`src/rtl/instruction_fetch_unit.sv`:
```
// Word-PC fetch engine: one registered imem read per instruction, result held in ir behind a valid/ready handshake.
// Latency 2 cycles from REQ to ir_valid (3 cycles/instr back-to-back); ir_ready low holds ir and stops fetching.
module instruction_fetch_unit #(
   parameter logic [31:0] RESET_PC   = 32'd0,
   parameter int          IMEM_WORDS = 1024,
   parameter int          CNT_W      = 16
) (
   input  logic             clock,
   input  logic             reset_n,
   input  logic             run,
   output logic             mem_en,
   output logic [31:0]      mem_addr,
   input  logic [31:0]      mem_rdata,
   output logic [31:0]      ir,
   output logic [31:0]      ir_pc,
   output logic [31:0]      ir_pc_plus1,
   output logic             ir_valid,
   input  logic             ir_ready,
   input  logic             redirect_valid,
   input  logic [31:0]      redirect_pc,
   output logic             fetch_fault,
   output logic [CNT_W-1:0] fetch_count
);

   typedef enum logic [2:0] {IDLE, REQ, WAIT, VALID, FAULT} state_t;

   localparam logic [31:0] PC_LIMIT = 32'(IMEM_WORDS);

   state_t      state;
   state_t      state_nxt;
   logic [31:0] pc;
   logic        in_range;
   logic        handshake;
   logic        capture;

   assign in_range    = (pc < PC_LIMIT);
   assign handshake   = (state == VALID) && ir_ready;
   // A redirect during WAIT cancels the read, so its data is dropped here.
   assign capture     = (state == WAIT) && !redirect_valid;

   assign mem_en      = (state == REQ) && in_range;
   assign mem_addr    = {pc[29:0], 2'b00};
   assign ir_valid    = (state == VALID);
   assign fetch_fault = (state == FAULT);
   assign ir_pc_plus1 = ir_pc + 32'd1;

   always_comb begin
      state_nxt = state;
      unique case (state)
         IDLE:    if (run) state_nxt = REQ;
         REQ:     state_nxt = in_range ? WAIT : FAULT;
         WAIT:    state_nxt = VALID;
         VALID:   if (handshake) state_nxt = run ? REQ : IDLE;
         FAULT:   state_nxt = FAULT;
         default: state_nxt = IDLE;
      endcase
      if (redirect_valid) state_nxt = run ? REQ : IDLE;
   end

   always_ff @(posedge clock or negedge reset_n) begin
      if (!reset_n) begin
         state       <= IDLE;
         pc          <= RESET_PC;
         ir          <= 32'd0;
         ir_pc       <= 32'd0;
         fetch_count <= '0;
      end else begin
         state <= state_nxt;
         if (redirect_valid)
            pc <= redirect_pc;
         else if (handshake)
            pc <= pc + 32'd1;
         if (handshake)
            fetch_count <= fetch_count + CNT_W'(1);
         if (capture) begin
            ir    <= mem_rdata;
            ir_pc <= pc;
         end
      end
   end

endmodule

```
`config.mk`:
```
export PLATFORM = asap7
export DESIGN_NAME = instruction_fetch_unit
export DESIGN_NICKNAME = d
export VERILOG_FILES = /design/src/rtl/instruction_fetch_unit.sv
export SDC_FILE = /design/constraint.sdc
export NUM_CORES = 1
export LEC_CHECK = 0
export CAP_MARGIN = 30
export CORE_ASPECT_RATIO = 1.4
export CORE_UTILIZATION = 25
export CORNER = BC
export CTS_BUF_LIST = BUFx8_ASAP7_75t_R
export DETAILED_ROUTE_END_ITERATION = 8
export DONT_BUFFER_PORTS = 1
export MAX_ROUTING_LAYER = M5
export PLACE_DENSITY_LB_ADDON = 0.25
export SYNTH_ARGS = -nofsm -noshare
export SYNTH_HDL_FRONTEND = slang
export SYNTH_SLANG_ARGS = --single-unit
```
`constraint.sdc`:
```
# times in ps, capacitances in fF
create_clock -name clock -period 325 [get_ports clock]
set_clock_uncertainty 20 [all_clocks]
set_input_delay 97.5 -clock clock [delete_from_list [all_inputs] [get_ports clock]]
set_output_delay 97.5 -clock clock [all_outputs]
set_load 10 [all_outputs]
```
Yosys cells after proc, flatten, opt, wreduce, memory -nomap -nowiden
Cells that the tools add are included.

Order comparisons: 1. Multiplexer cells: 8. Eq/ne operators: 6. Reductions and logical operators: 7. $add $sub $neg: 3.

Operators by type and width (count): $add A32 B1 Y32 const B (2); $mux W32 (2); $lt A32 B11 Y1 const B (1); $add A16 B1 Y16 const B (1); $pmux W3 S5 (1); $mux W3 (4); $eq A3 B2 Y1 const B (2); $eq A3 B1 Y1 const B (1); $eq A3 B3 Y1 const B (1); $logic_and A1 B1 Y1 (3); $logic_not A3 Y1 (1); $ne A3 B1 Y1 const B (1); $ne A3 B3 Y1 const B (1); $reduce_and A2 Y1 (1); $reduce_bool A2 Y1 (1); $logic_not A1 Y1 (1); $mux W1 (1).

Flip-flop bits (word level): 115. Bits of input ports: 69. Logic and storage cells: 30.

Longest topological paths before layout
Gate-level depths: netlist of the first run.

Depth in word-level cells: 5. Depth in mapped cells: 8. Depth with buffers taken out: 5.

Least setup slack after synthesis of the first run
No wires, ideal clock.

Path kind: register to output. Start point: reg ir_pc[0]. End point: out ir_pc_plus1[24]. Required time: 207.5 ps. Arrival: 258.0 ps. Cell stages (with the launch flop): 6. Slack: -50.5 ps. Path through: DFFASRHQNx1 > OR5x1 > OR3x2 > OR3x2 > OR4x1 > XNOR2x1.

Cells in the longest elaborated chain, start to end: 1.

RTL lines: start: declaration (RTL line 15) `output logic [31:0] ir_pc,`; start signal: assignment (RTL line 77) `ir_pc <= pc;`; $add A32 B1 Y32 (RTL line 45) `assign ir_pc_plus1 = ir_pc + 32'd1;`; end: declaration (RTL line 16) `output logic [31:0] ir_pc_plus1,`.

No other way between the ends.

Final worst setup path of the first run
Start point: reg ir_pc[4]. End point: out ir_pc_plus1[24].

Same word-level chain as after synthesis.

==> results of run 1 <==
## final cells by class
class                           instances  share of cell area (%)
Tap cell                              170                    4.33
Clock inverter                         14                   0.931
Tie cell                              117                    4.47
Timing Repair Buffer                   87                    7.32
Sequential cell                       115                    38.1
Multi-Input combinational cell        405                    37.5
Inverter                              119                    4.55
Clock buffer                           18                    2.75
## flip-flops by register name, indices dropped and copies added, names as in the netlist
signal and cells:
fetch_count 16, ir 32, ir_pc 32, pc 32
state 3
## cells in the final DEF (no fill, tap or decap), types with 7 or more instances in the layout
cell,n
INVx1,119
AND3x1,7
NOR2x1,8
AND2x2,58
OR4x1,19
OR5x1,11
DFFASRHQNx1,115
BUFx8,18
NAND2x1,39
OR3x1,38
AO21x1,55
TIEHIx1,115
OAI21x1,19
BUFx3,74
OR2x2,16
BUFx6f,13
XNOR2x2,42
OA21x2,39
## metrics by stage
step | hold WS [ps] | setup WS [ps] | TNS [ps] | instance area, µm²
detailed placement | 32.0 | -3.92 | -7.75 | 109
global route | 10.4 | -58.0 | -1101 | 114
global placement | 31.6 | -2.53 | -5.01 | 109
CTS | 8.61 | -55.6 | -961 | 114
finish | 10.6 | -48.1 | -835 | 114
floorplan | 29.4 | -50.5 | -545 | 102
## Yosys cell counts (3+ instances only)
| library cell | instances | area (µm²) |
|---|---|---|
| AOI21x1 | 6 | 0.700 |
| DFFASRHQNx1 | 115 | 43.6 |
| AO22x1 | 5 | 0.656 |
| BUFx2 | 56 | 4.08 |
| AO21x1 | 55 | 4.81 |
| AND3x1 | 9 | 0.787 |
| AO31x2 | 3 | 0.700 |
| INVx1 | 119 | 5.21 |
| OR4x1 | 19 | 1.94 |
| NOR2x1 | 9 | 0.787 |
| OAI21x1 | 19 | 2.22 |
| NAND2x1 | 39 | 3.41 |
| AND4x1 | 4 | 0.408 |
| XNOR2x1 | 6 | 1.05 |
| XNOR2x2 | 41 | 6.58 |
| OR2x2 | 16 | 1.40 |
| OR4x2 | 3 | 0.350 |
| OR3x1 | 39 | 3.41 |
| OA21x2 | 39 | 3.98 |
| AND2x2 | 64 | 5.60 |
| OR5x1 | 11 | 1.28 |
| OR3x2 | 3 | 0.306 |
| BUFx3 | 9 | 0.787 |
## report_power, final
| part | switching [mW] | internal [mW] |
|---|---|---|
| Sequential | 0.0182 | 0.364 |
| Clock | 0.236 | 0.270 |
| Combinational | 0.123 | 0.0537 |
| Total | 0.377 | 0.687 |
## final timing paths
check                                  end  slack, ps            start  cells past startpoint
min in group clock                  pc[22]         29  redirect_pc[22]                      1
max in group asynchronous           ir[30]        213          reset_n                      0
min reg2reg                       ir_pc[7]         30            pc[7]                      2
min                        fetch_count[15]         11          reset_n                      0
max                        ir_pc_plus1[24]        -48         ir_pc[4]                      5
max reg2reg                         pc[30]         55            pc[0]                      5
## worst register-to-register path: stages, from the launching register on
cell         delay (ps)
DFFASRHQNx1          58
OR4x2                47
OR3x1                43
OR4x1                48
OA211x2              30
AOI21x1              10
## kinds of logic after synthesis
kind of cell / after synthesis / share of synthesized area [%]
other: 2 / 0.0906
xor gates and xnor gates: 48 / 8.07
DFF: 115 / 45.2
buffers and inverters: 186 / 10.7
and+or+nand+nor: 222 / 21.2
AOI/OAI and AO/OA: 135 / 14.7
## timing repair
item / in CTS / in global routing
endpoints found under the setup margin: 26 / 27
resized for setup: 10 / 3
pin swaps: 31 / 21
setup buffers: 6 / 5
## metal layers
metal  global-route usage [%]  routed length (µm)  up-vias  part of all wire (%)
M1                          -                   -     2429                     -
M2                       12.8                 895     3609                    36
M3                       12.8                1180      357                    47
M4                       3.65                 291      113                    12
M5                       2.70                 121        0                   4.9
M6                          -                   0        0                     0
M7                          -                   0        -                     0
==> impl_metrics.json, run 1 <==
{
  "required_ps": 208,
  "finalSetupViolations": 27,
  "fin_nets": 931,
  "num_rows": 85,
  "holdBufCountCts": 0,
  "synth-seq-area-share_pct": 45.2,
  "grt_max_degree": 116,
  "ys.flop_type": "DFFASRHQNx1",
  "avgRoutedWirePerCell_um": 2.38,
  "drive_gt1_share_pct": 34.2,
  "arrival_ps": 256,
  "critPathTopFamily": "simple AND/OR/NAND/NOR gates",
  "async_flop_share_pct": 100,
  "numPortBuffers": 0,
  "die-area_um2": 470,
  "cts_tree": "built",
  "antenna_left": 0,
  "synth_cell_types": 36,
  "syn_avg_cell_area_um2": 0.136,
  "post-route-util_pct": 30.1,
  "insertedDiodeCount": 0,
  "grt-ovfl-total": 0,
  "violations": "setup timing",
  "dieHeight_um": 25.3,
  "worstMarginPinSlew_ps": 198,
  "timing.fmax_ghz": 2.68,
  "htree_num_levels": 4,
  "drv_slew": 0,
  "clock_sinks": 115,
  "track_usage_pct": 8.45,
  "clk_pin_slew_ps": 13,
  "drc": 0,
  "slew_headroom_pct": 38.3,
  "root_buffer": "BUFx8",
  "via_per_inst": 6.23,
  "netlist_area_um2": 96.5,
  "crit_chain": "OR5x1, OR3x2, OR3x2, OR4x1, XNOR2x1",
  "total_leakage_power_nw": 65.4,
  "ir_drop_uv": 3180,
  "core_area_um2": 380,
  "crit_top_cell": "OR3x2",
  "critPathBufInv": 0,
  "fin_crit_sh_pct": 115,
  "max-cap-violations": 0,
  "dr.pass1.iters": 4,
  "cts_buffer_depth": 2,
  "start_kind": "flop",
  "setup_slack_ps": -48.1,
  "die_w_um": 18.6,
  "critical_path_class": "flop to output pin",
  "vias": 6508,
  "hold_violations": 0,
  "final.min_clock_period_ps": 373,
  "fin_cells": 1045,
  "slowest_delay_ps": 43,
  "grt_pass1_wl_um": 3680,
  "start_util_pct": 25.4,
  "status": "finished with violations",
  "crit_path_top_delay_cell": "DFFASRHQNx1",
  "gp_congestion": 0.599,
  "grt_pass1_vias": 6188,
  "end_kind": "output pin",
  "clkLatencyLatePin_ps": 49,
  "ys_ff_latch": 115,
  "place_inst": 1004,
  "area_delta_synth_final_pct": 18.5,
  "netlist_instances": 708,
  "ys_warn_count": 1,
  "drt_iter0_markers": 125,
  "ff_latch_area_um2": 43.6,
  "crit_path_max_fanout": 4,
  "grt_setup_unrepaired": "true",
  "hp-class": "input pin to async pin",
  "fill_cells": 1898,
  "io_pins": 216,
  "dp.final_hpwl_um": 1980,
  "multi_input_area_um2": 42.9,
  "wl_um": 2490,
  "power_density_mw_per_mm2": 9310,
  "cts_made_buffers": 17,
  "power.total_mw": 1.06
}
No activity file was read; power rests on OpenSTA's default activity.
==> run 2, diff against run 1 <==
- clock period: 325 -> 377 ps (I/O delays scaled with it)
==> run 2 against run 1 <==
Compared with the run above:
- the run still ends with setup timing unresolved
- global-route usage about the same
- sequential share of layout area up 1.6 points
- critical path depth unchanged
- die area unchanged
- routed wire length up 1.2%
- via count down 2.3%
- worst hold slack better by 17 ps
- clock power down 6.9%
- register-to-register slack better by 51 ps
- sequential power down 11%
- worst setup slack better by 33 ps
- critical endpoint is now ir_pc_plus1[31]
==> impl_metrics.json, run 2 (same netlist as run 1, synthesis figures left out) <==
{
  "via_per_inst": 6.43,
  "finalSetupViolations": 12,
  "hold-worst-slack_ps": 27.1,
  "cts_made_buffers": 17,
  "slew_headroom_pct": 36.2,
  "numPortBuffers": 0,
  "fin_crit_sh_pct": 104,
  "avgRoutedWirePerCell_um": 2.54,
  "timing.fmax_ghz": 2.55,
  "total_leakage_power_nw": 59.5,
  "area_delta_synth_final_pct": 13.6,
  "worstMarginPinSlew_ps": 204,
  "use_m4_pct": 3.93,
  "die-area_um2": 470,
  "fin_nets": 879,
  "fin_tns_setup_ps": -86.8,
  "grt_setup_unrepaired": "true",
  "setup_slack_ps": -15.3,
  "ir_drop_uv": 3400,
  "reg_top3": "ir x32, ir_pc x32, pc x32",
  "end_kind": "output pin",
  "drc": 0,
  "top_usage_layer": "M3",
  "clkLatencyLatePin_ps": 48,
  "track_usage_pct": 8.47,
  "start_kind": "flop",
  "max-cap-violations": 0,
  "vias": 6361,
  "arrival_ps": 259,
  "status": "finished with violations",
  "insertedDiodeCount": 0,
  "violations": "setup timing",
  "antenna_left": 0,
  "dr.pass1.iters": 4,
  "grt_pass1_vias": 5972,
  "power_density_mw_per_mm2": 8600,
  "final.min_clock_period_ps": 392,
  "dieHeight_um": 25.3,
  "required_ps": 244,
  "dp.final_hpwl_um": 1920,
  "cts_buffer_depth": 2,
  "crit_path_max_fanout": 5,
  "place_area_um2": 103,
  "num_rows": 85,
  "clk_pin_slew_ps": 11,
  "cts_tree": "built",
  "drive_gt1_share_pct": 29.8,
  "m3_usage_pct": 12.8,
  "design_area_um2": 110,
  "core_area_um2": 380,
  "grt_max_degree": 116,
  "grt_pass1_wl_um": 3660,
  "start_util_pct": 25.4,
  "holdBufCountCts": 0,
  "gp_congestion": 0.615,
  "die_w_um": 18.6,
  "mostFrequentLayoutCells": "INVx1 (120), DFFASRHQNx1 (115), TIEHIx1 (115), AND2x2 (60), AO21x1 (55)",
  "hold_violations": 0,
  "critical_path_class": "flop to output pin",
  "htree_num_levels": 4,
  "final_common_cell": "INVx1",
  "drt_iter0_markers": 88,
  "io_pins": 216,
  "drv_slew": 0,
  "grt_use_m2_pct": 12.3,
  "grt-ovfl-total": 0,
  "fill_cells": 1796,
  "clock_sinks": 115,
  "hp-class": "input pin to async pin",
  "wl_um": 2520,
  "root_buffer": "BUFx8"
}
-- run 2: stage by stage --
stage	power, mW	util, %	setup WS, ps	cells
global route	0.979	28.8	-23.5	990
finish	0.943	28.8	-15.3	990
detailed placement	0.479	27.2	22.6	944
floorplan	0.483	-	-14.1	823
CTS	0.958	28.7	-19.6	986
global placement	0.479	27.2	23.5	944
-- run 2: layout make-up --
cell class                 instances  area, µm²  area share [%]
sequential                       115       43.6            39.7
multi-input combinational        405       42.9            39.1
inverter                         119       5.21            4.74
tie                              117       5.12            4.67
tap                              170       4.96            4.52
clock buffer                      24       4.20            3.83
timing repair buffer              35       3.41            3.11
clock inverter                     5      0.306           0.279
-- run 2: path summary, 6_finish.rpt --
path | from | endpoint | slack, ps | cells past startpoint
min | reset_n | pc[26] | 27 | 0
min reg2reg | pc[7] | ir_pc[7] | 30 | 2
min in group clock | pc[7] | ir_pc[7] | 30 | 2
max reg2reg | pc[0] | pc[30] | 106 | 5
max in group asynchronous | reset_n | ir[30] | 247 | 0
max | ir_pc[6] | ir_pc_plus1[31] | -15 | 5
-- run 2: layer usage --
layer | up-vias | share of wire [%] | wire, µm
M1 | 2323 | - | -
M2 | 3521 | 34 | 859
M3 | 400 | 47 | 1180
M4 | 117 | 13 | 322
M5 | 0 | 6.0 | 152
M6 | 0 | 0 | 0
M7 | - | 0 | 0
-- run 2: where the power goes --
part | switching (mW) | internal (mW) | leakage, nW | total [mW]
combinational | 0.0936 | 0.0378 | 43.4 | 0.131
clock | 0.181 | 0.290 | 3.83 | 0.471
sequential | 0.0267 | 0.314 | 12.3 | 0.341
total | 0.301 | 0.641 | 59.5 | 0.943
-- run 2: worst max-delay path, cell delays in order (launching register included) --
cell and delay (ps):
DFFASRHQNx1 51, OR3x1 29, OR3x2 32, OR3x2 34
OR3x1 27, XNOR2x1 35
-- run 2: repair_timing --
action	4_1_cts	5_1_grt
setup buffers	13	4
setup endpoints to repair	15	18
pin swaps	14	11
gates resized for setup	4	4
==> run 3, diff against run 2 <==
- ABC_AREA: default -> 1
==> run 3 against run 2 <==
Compared with the run above:
- the flow now finishes without violations
- sequential share of layout area down 3.4 points
- sequential cell count is the same
- via count is 16% higher
- first-iteration DRC count is 18% higher
- synthesized cell count rose by 15%
- combinational power grew to 2.6 times the previous value
- routed wire length increased by 19%
- final cell count increased by 13%
- critical path depth increased by 2
- worst setup slack improved by 20 ps
- global-route usage grew 0.76 points
- utilization hardly changed
- largest power group unchanged
- highest routed layer unchanged
==> impl_metrics.json, run 3 <==
{
  "grt_pass1_vias": 6778,
  "critPathTopFamily": "simple AND/OR/NAND/NOR gates",
  "async_flop_share_pct": 100,
  "synth_xor_area_share_pct": 7.30,
  "dr_wl_m4_um": 343,
  "start_util_pct": 25.4,
  "total_leakage_power_nw": 60.7,
  "crit_path_top_delay_cell": "DFFASRHQNx1",
  "htree_num_levels": 4,
  "ys_warn_count": 1,
  "ff_latch_area_um2": 43.6,
  "root_buffer": "BUFx8",
  "worst-path-stages": 7,
  "grt-ovfl-total": 0,
  "synth_comb_area_leader": "simple AND/OR/NAND/NOR gates",
  "place_inst": 1068,
  "drive_gt1_share_pct": 19.5,
  "synthSimpleGateAreaFrac_pct": 23.9,
  "antenna_left": 0,
  "netlist_area_um2": 106,
  "final_common_cell": "INVx1",
  "max-cap-violations": 0,
  "drv_slew": 0,
  "synth_largest_area_cell": "DFFASRHQNx1",
  "start_kind": "flop",
  "syn_avg_cell_area_um2": 0.130,
  "ys.flop_type": "DFFASRHQNx1",
  "critical_path_class": "flop to output pin",
  "dr.pass1.iters": 4,
  "worstMarginPinSlew_ps": 171,
  "power.total_mw": 1.17,
  "fill_cells": 2047,
  "clkLatencyLatePin_ps": 50,
  "place_ws_ps": 26.8,
  "track_usage_pct": 9.24,
  "arrival_ps": 239,
  "fin_nets": 995,
  "synth_commonest_cells": "INVx1 (132), DFFASRHQNx1 (115), AND3x1 (97), AO21x1 (95), BUFx2 (61)",
  "cts_buffer_depth": 2,
  "ir_drop_uv": 2670,
  "crit_chain": "NOR2x1, AND2x2, AND3x2, NAND2x2, NOR2x2, NAND2x1, XOR2x2",
  "hp-class": "flop to flop",
  "startpoint": "ir_pc[0]",
  "ys_ff_latch": 115,
  "synth_fa_ha_area_share_pct": 0,
  "final.min_clock_period_ps": 372,
  "via_per_inst": 6.58,
  "fin_cells": 1117,
  "r2r-start": "state[2]",
  "wl_um": 2990,
  "num_rows": 89,
  "synth_cell_types": 34,
  "end_kind": "output pin",
  "hold_violations": 0,
  "multi_input_area_um2": 51.7,
  "setup_slack_ps": 5.10,
  "drc": 0,
  "synth_most_common_cell": "INVx1",
  "fin_tns_setup_ps": 0,
  "crit_path_max_fanout": 4,
  "r2r_slack_ps": 103,
  "top_layer_used": "M5",
  "synth_top_area_share_pct": 41.2,
  "synth-seq-area-share_pct": 41.2,
  "vias": 7350,
  "numPortBuffers": 0,
  "insertedDiodeCount": 0,
  "mostFrequentLayoutCells": "INVx1 (133), DFFASRHQNx1 (115), TIEHIx1 (115), AND3x1 (95), AO21x1 (95)",
  "finalSetupViolations": 0,
  "critPathBufInv": 0,
  "clk_pin_slew_ps": 13,
  "dp.final_hpwl_um": 2320,
  "gp_congestion": 0.628,
  "core_area_um2": 417,
  "reg_top3": "ir x32, ir_pc x32, pc x32",
  "fin_crit_sh_pct": 98.6,
  "grt_setup_unrepaired": "true",
  "timing.fmax_ghz": 2.69,
  "drt_iter0_markers": 104,
  "crit_end": "ir_pc_plus1[25]",
  "cts_tree": "built",
  "dieHeight_um": 26.3,
  "netlist_instances": 815,
  "slowest_delay_ps": 45,
  "die-area_um2": 511,
  "synthTopCellsByArea": "DFFASRHQNx1 (41%), AND3x1 (8.0%), AO21x1 (7.9%), XOR2x2 (7.0%), INVx1 (5.5%)",
  "grt_max_degree": 116,
  "reg2regPathDepth": 7,
  "grt_pass1_wl_um": 4330,
  "io_pins": 216,
  "r2r_end": "ir[13]",
  "area_delta_synth_final_pct": 13.5,
  "cts_made_buffers": 17,
  "synth_compound_area_share_pct": 17.1,
  "avgRoutedWirePerCell_um": 2.68,
  "power_density_mw_per_mm2": 9760,
  "slew_headroom_pct": 46.6,
  "status": "finished, final reports clean",
  "m3_length_um": 1400,
  "clock_sinks": 115,
  "wl_m2_um": 1080,
  "die_w_um": 19.4,
  "required_ps": 244
}
==> run 3: through the flow <==
stage / utilization, % / hold WS (ps) / cell area (µm²)
2_1_floorplan: - / 22.7 / 111
3_3_place_gp: 27.3 / 24.8 / 114
3_5_place_dp: 27.3 / 24.9 / 114
4_1_cts: 28.7 / 23.0 / 120
5_1_grt: 28.8 / 23.9 / 120
6_report: 28.8 / 24.8 / 120
==> run 3: report_power, final <==
group / internal [mW] / leakage [nW] / switching (mW)
combinational: 0.0811 / 44.6 / 0.257
clock: 0.233 / 3.49 / 0.206
sequential: 0.362 / 12.5 / 0.0326
==> run 3: kinds of logic (layout without fill, tap and decap cells) <==
| group | Yosys count | in the layout |
|---|---|---|
| AND/OR/NAND/NOR | 270 | 270 |
| buffers and inverters | 205 | 214 |
| AO/OA/AOI/OAI | 175 | 175 |
| flip-flops | 115 | 115 |
| XOR/XNOR | 48 | 48 |
| other | 2 | 117 |
==> run 3: final cells by class <==
cell class	instances	area share (%)
clock buffer	18	2.62
clock inverter	14	0.898
inverter	139	5.16
multi-input combinational	493	43.1
sequential	115	36.3
tap	178	4.32
tie	117	4.26
timing repair buffer	43	3.37
==> run 3: routing by layer <==
metal  vias up  track usage, %
M1        2716               -
M2        4091            14.1
M3         425            13.9
M4         118            4.29
M5           0            2.65
M6           0               -
M7           -               -
==> run 3: repair_timing <==
item | CTS | global route
setup endpoints to repair | 16 | 11
gates resized for setup | 11 | 0
pin swaps | 13 | 6
setup buffers | 10 | 7
hold buffers | 0 | 0
==> run 3: how the worst min path moves through the flow <==
stage | endpoint | slack [ps] | from | cells past startpoint
finish | fetch_count[8] | 25 | fetch_count[8] | 1
global route | pc[24] | 24 | reset_n | 0
CTS | pc[24] | 23 | reset_n | 0
detailed placement | fetch_count[8] | 25 | fetch_count[8] | 1
global placement | fetch_count[8] | 25 | fetch_count[8] | 1
floorplan | fetch_count[8] | 23 | fetch_count[8] | 1
==> run 3: worst reg2reg max path, stage by stage, from the launching register on <==
cell and delay, ps:
DFFASRHQNx1 51, INVx2 13, NOR2x1 10, BUFx3 48, AND2x2 38, INVx1 10, BUFx6f 19, AO21x1 49
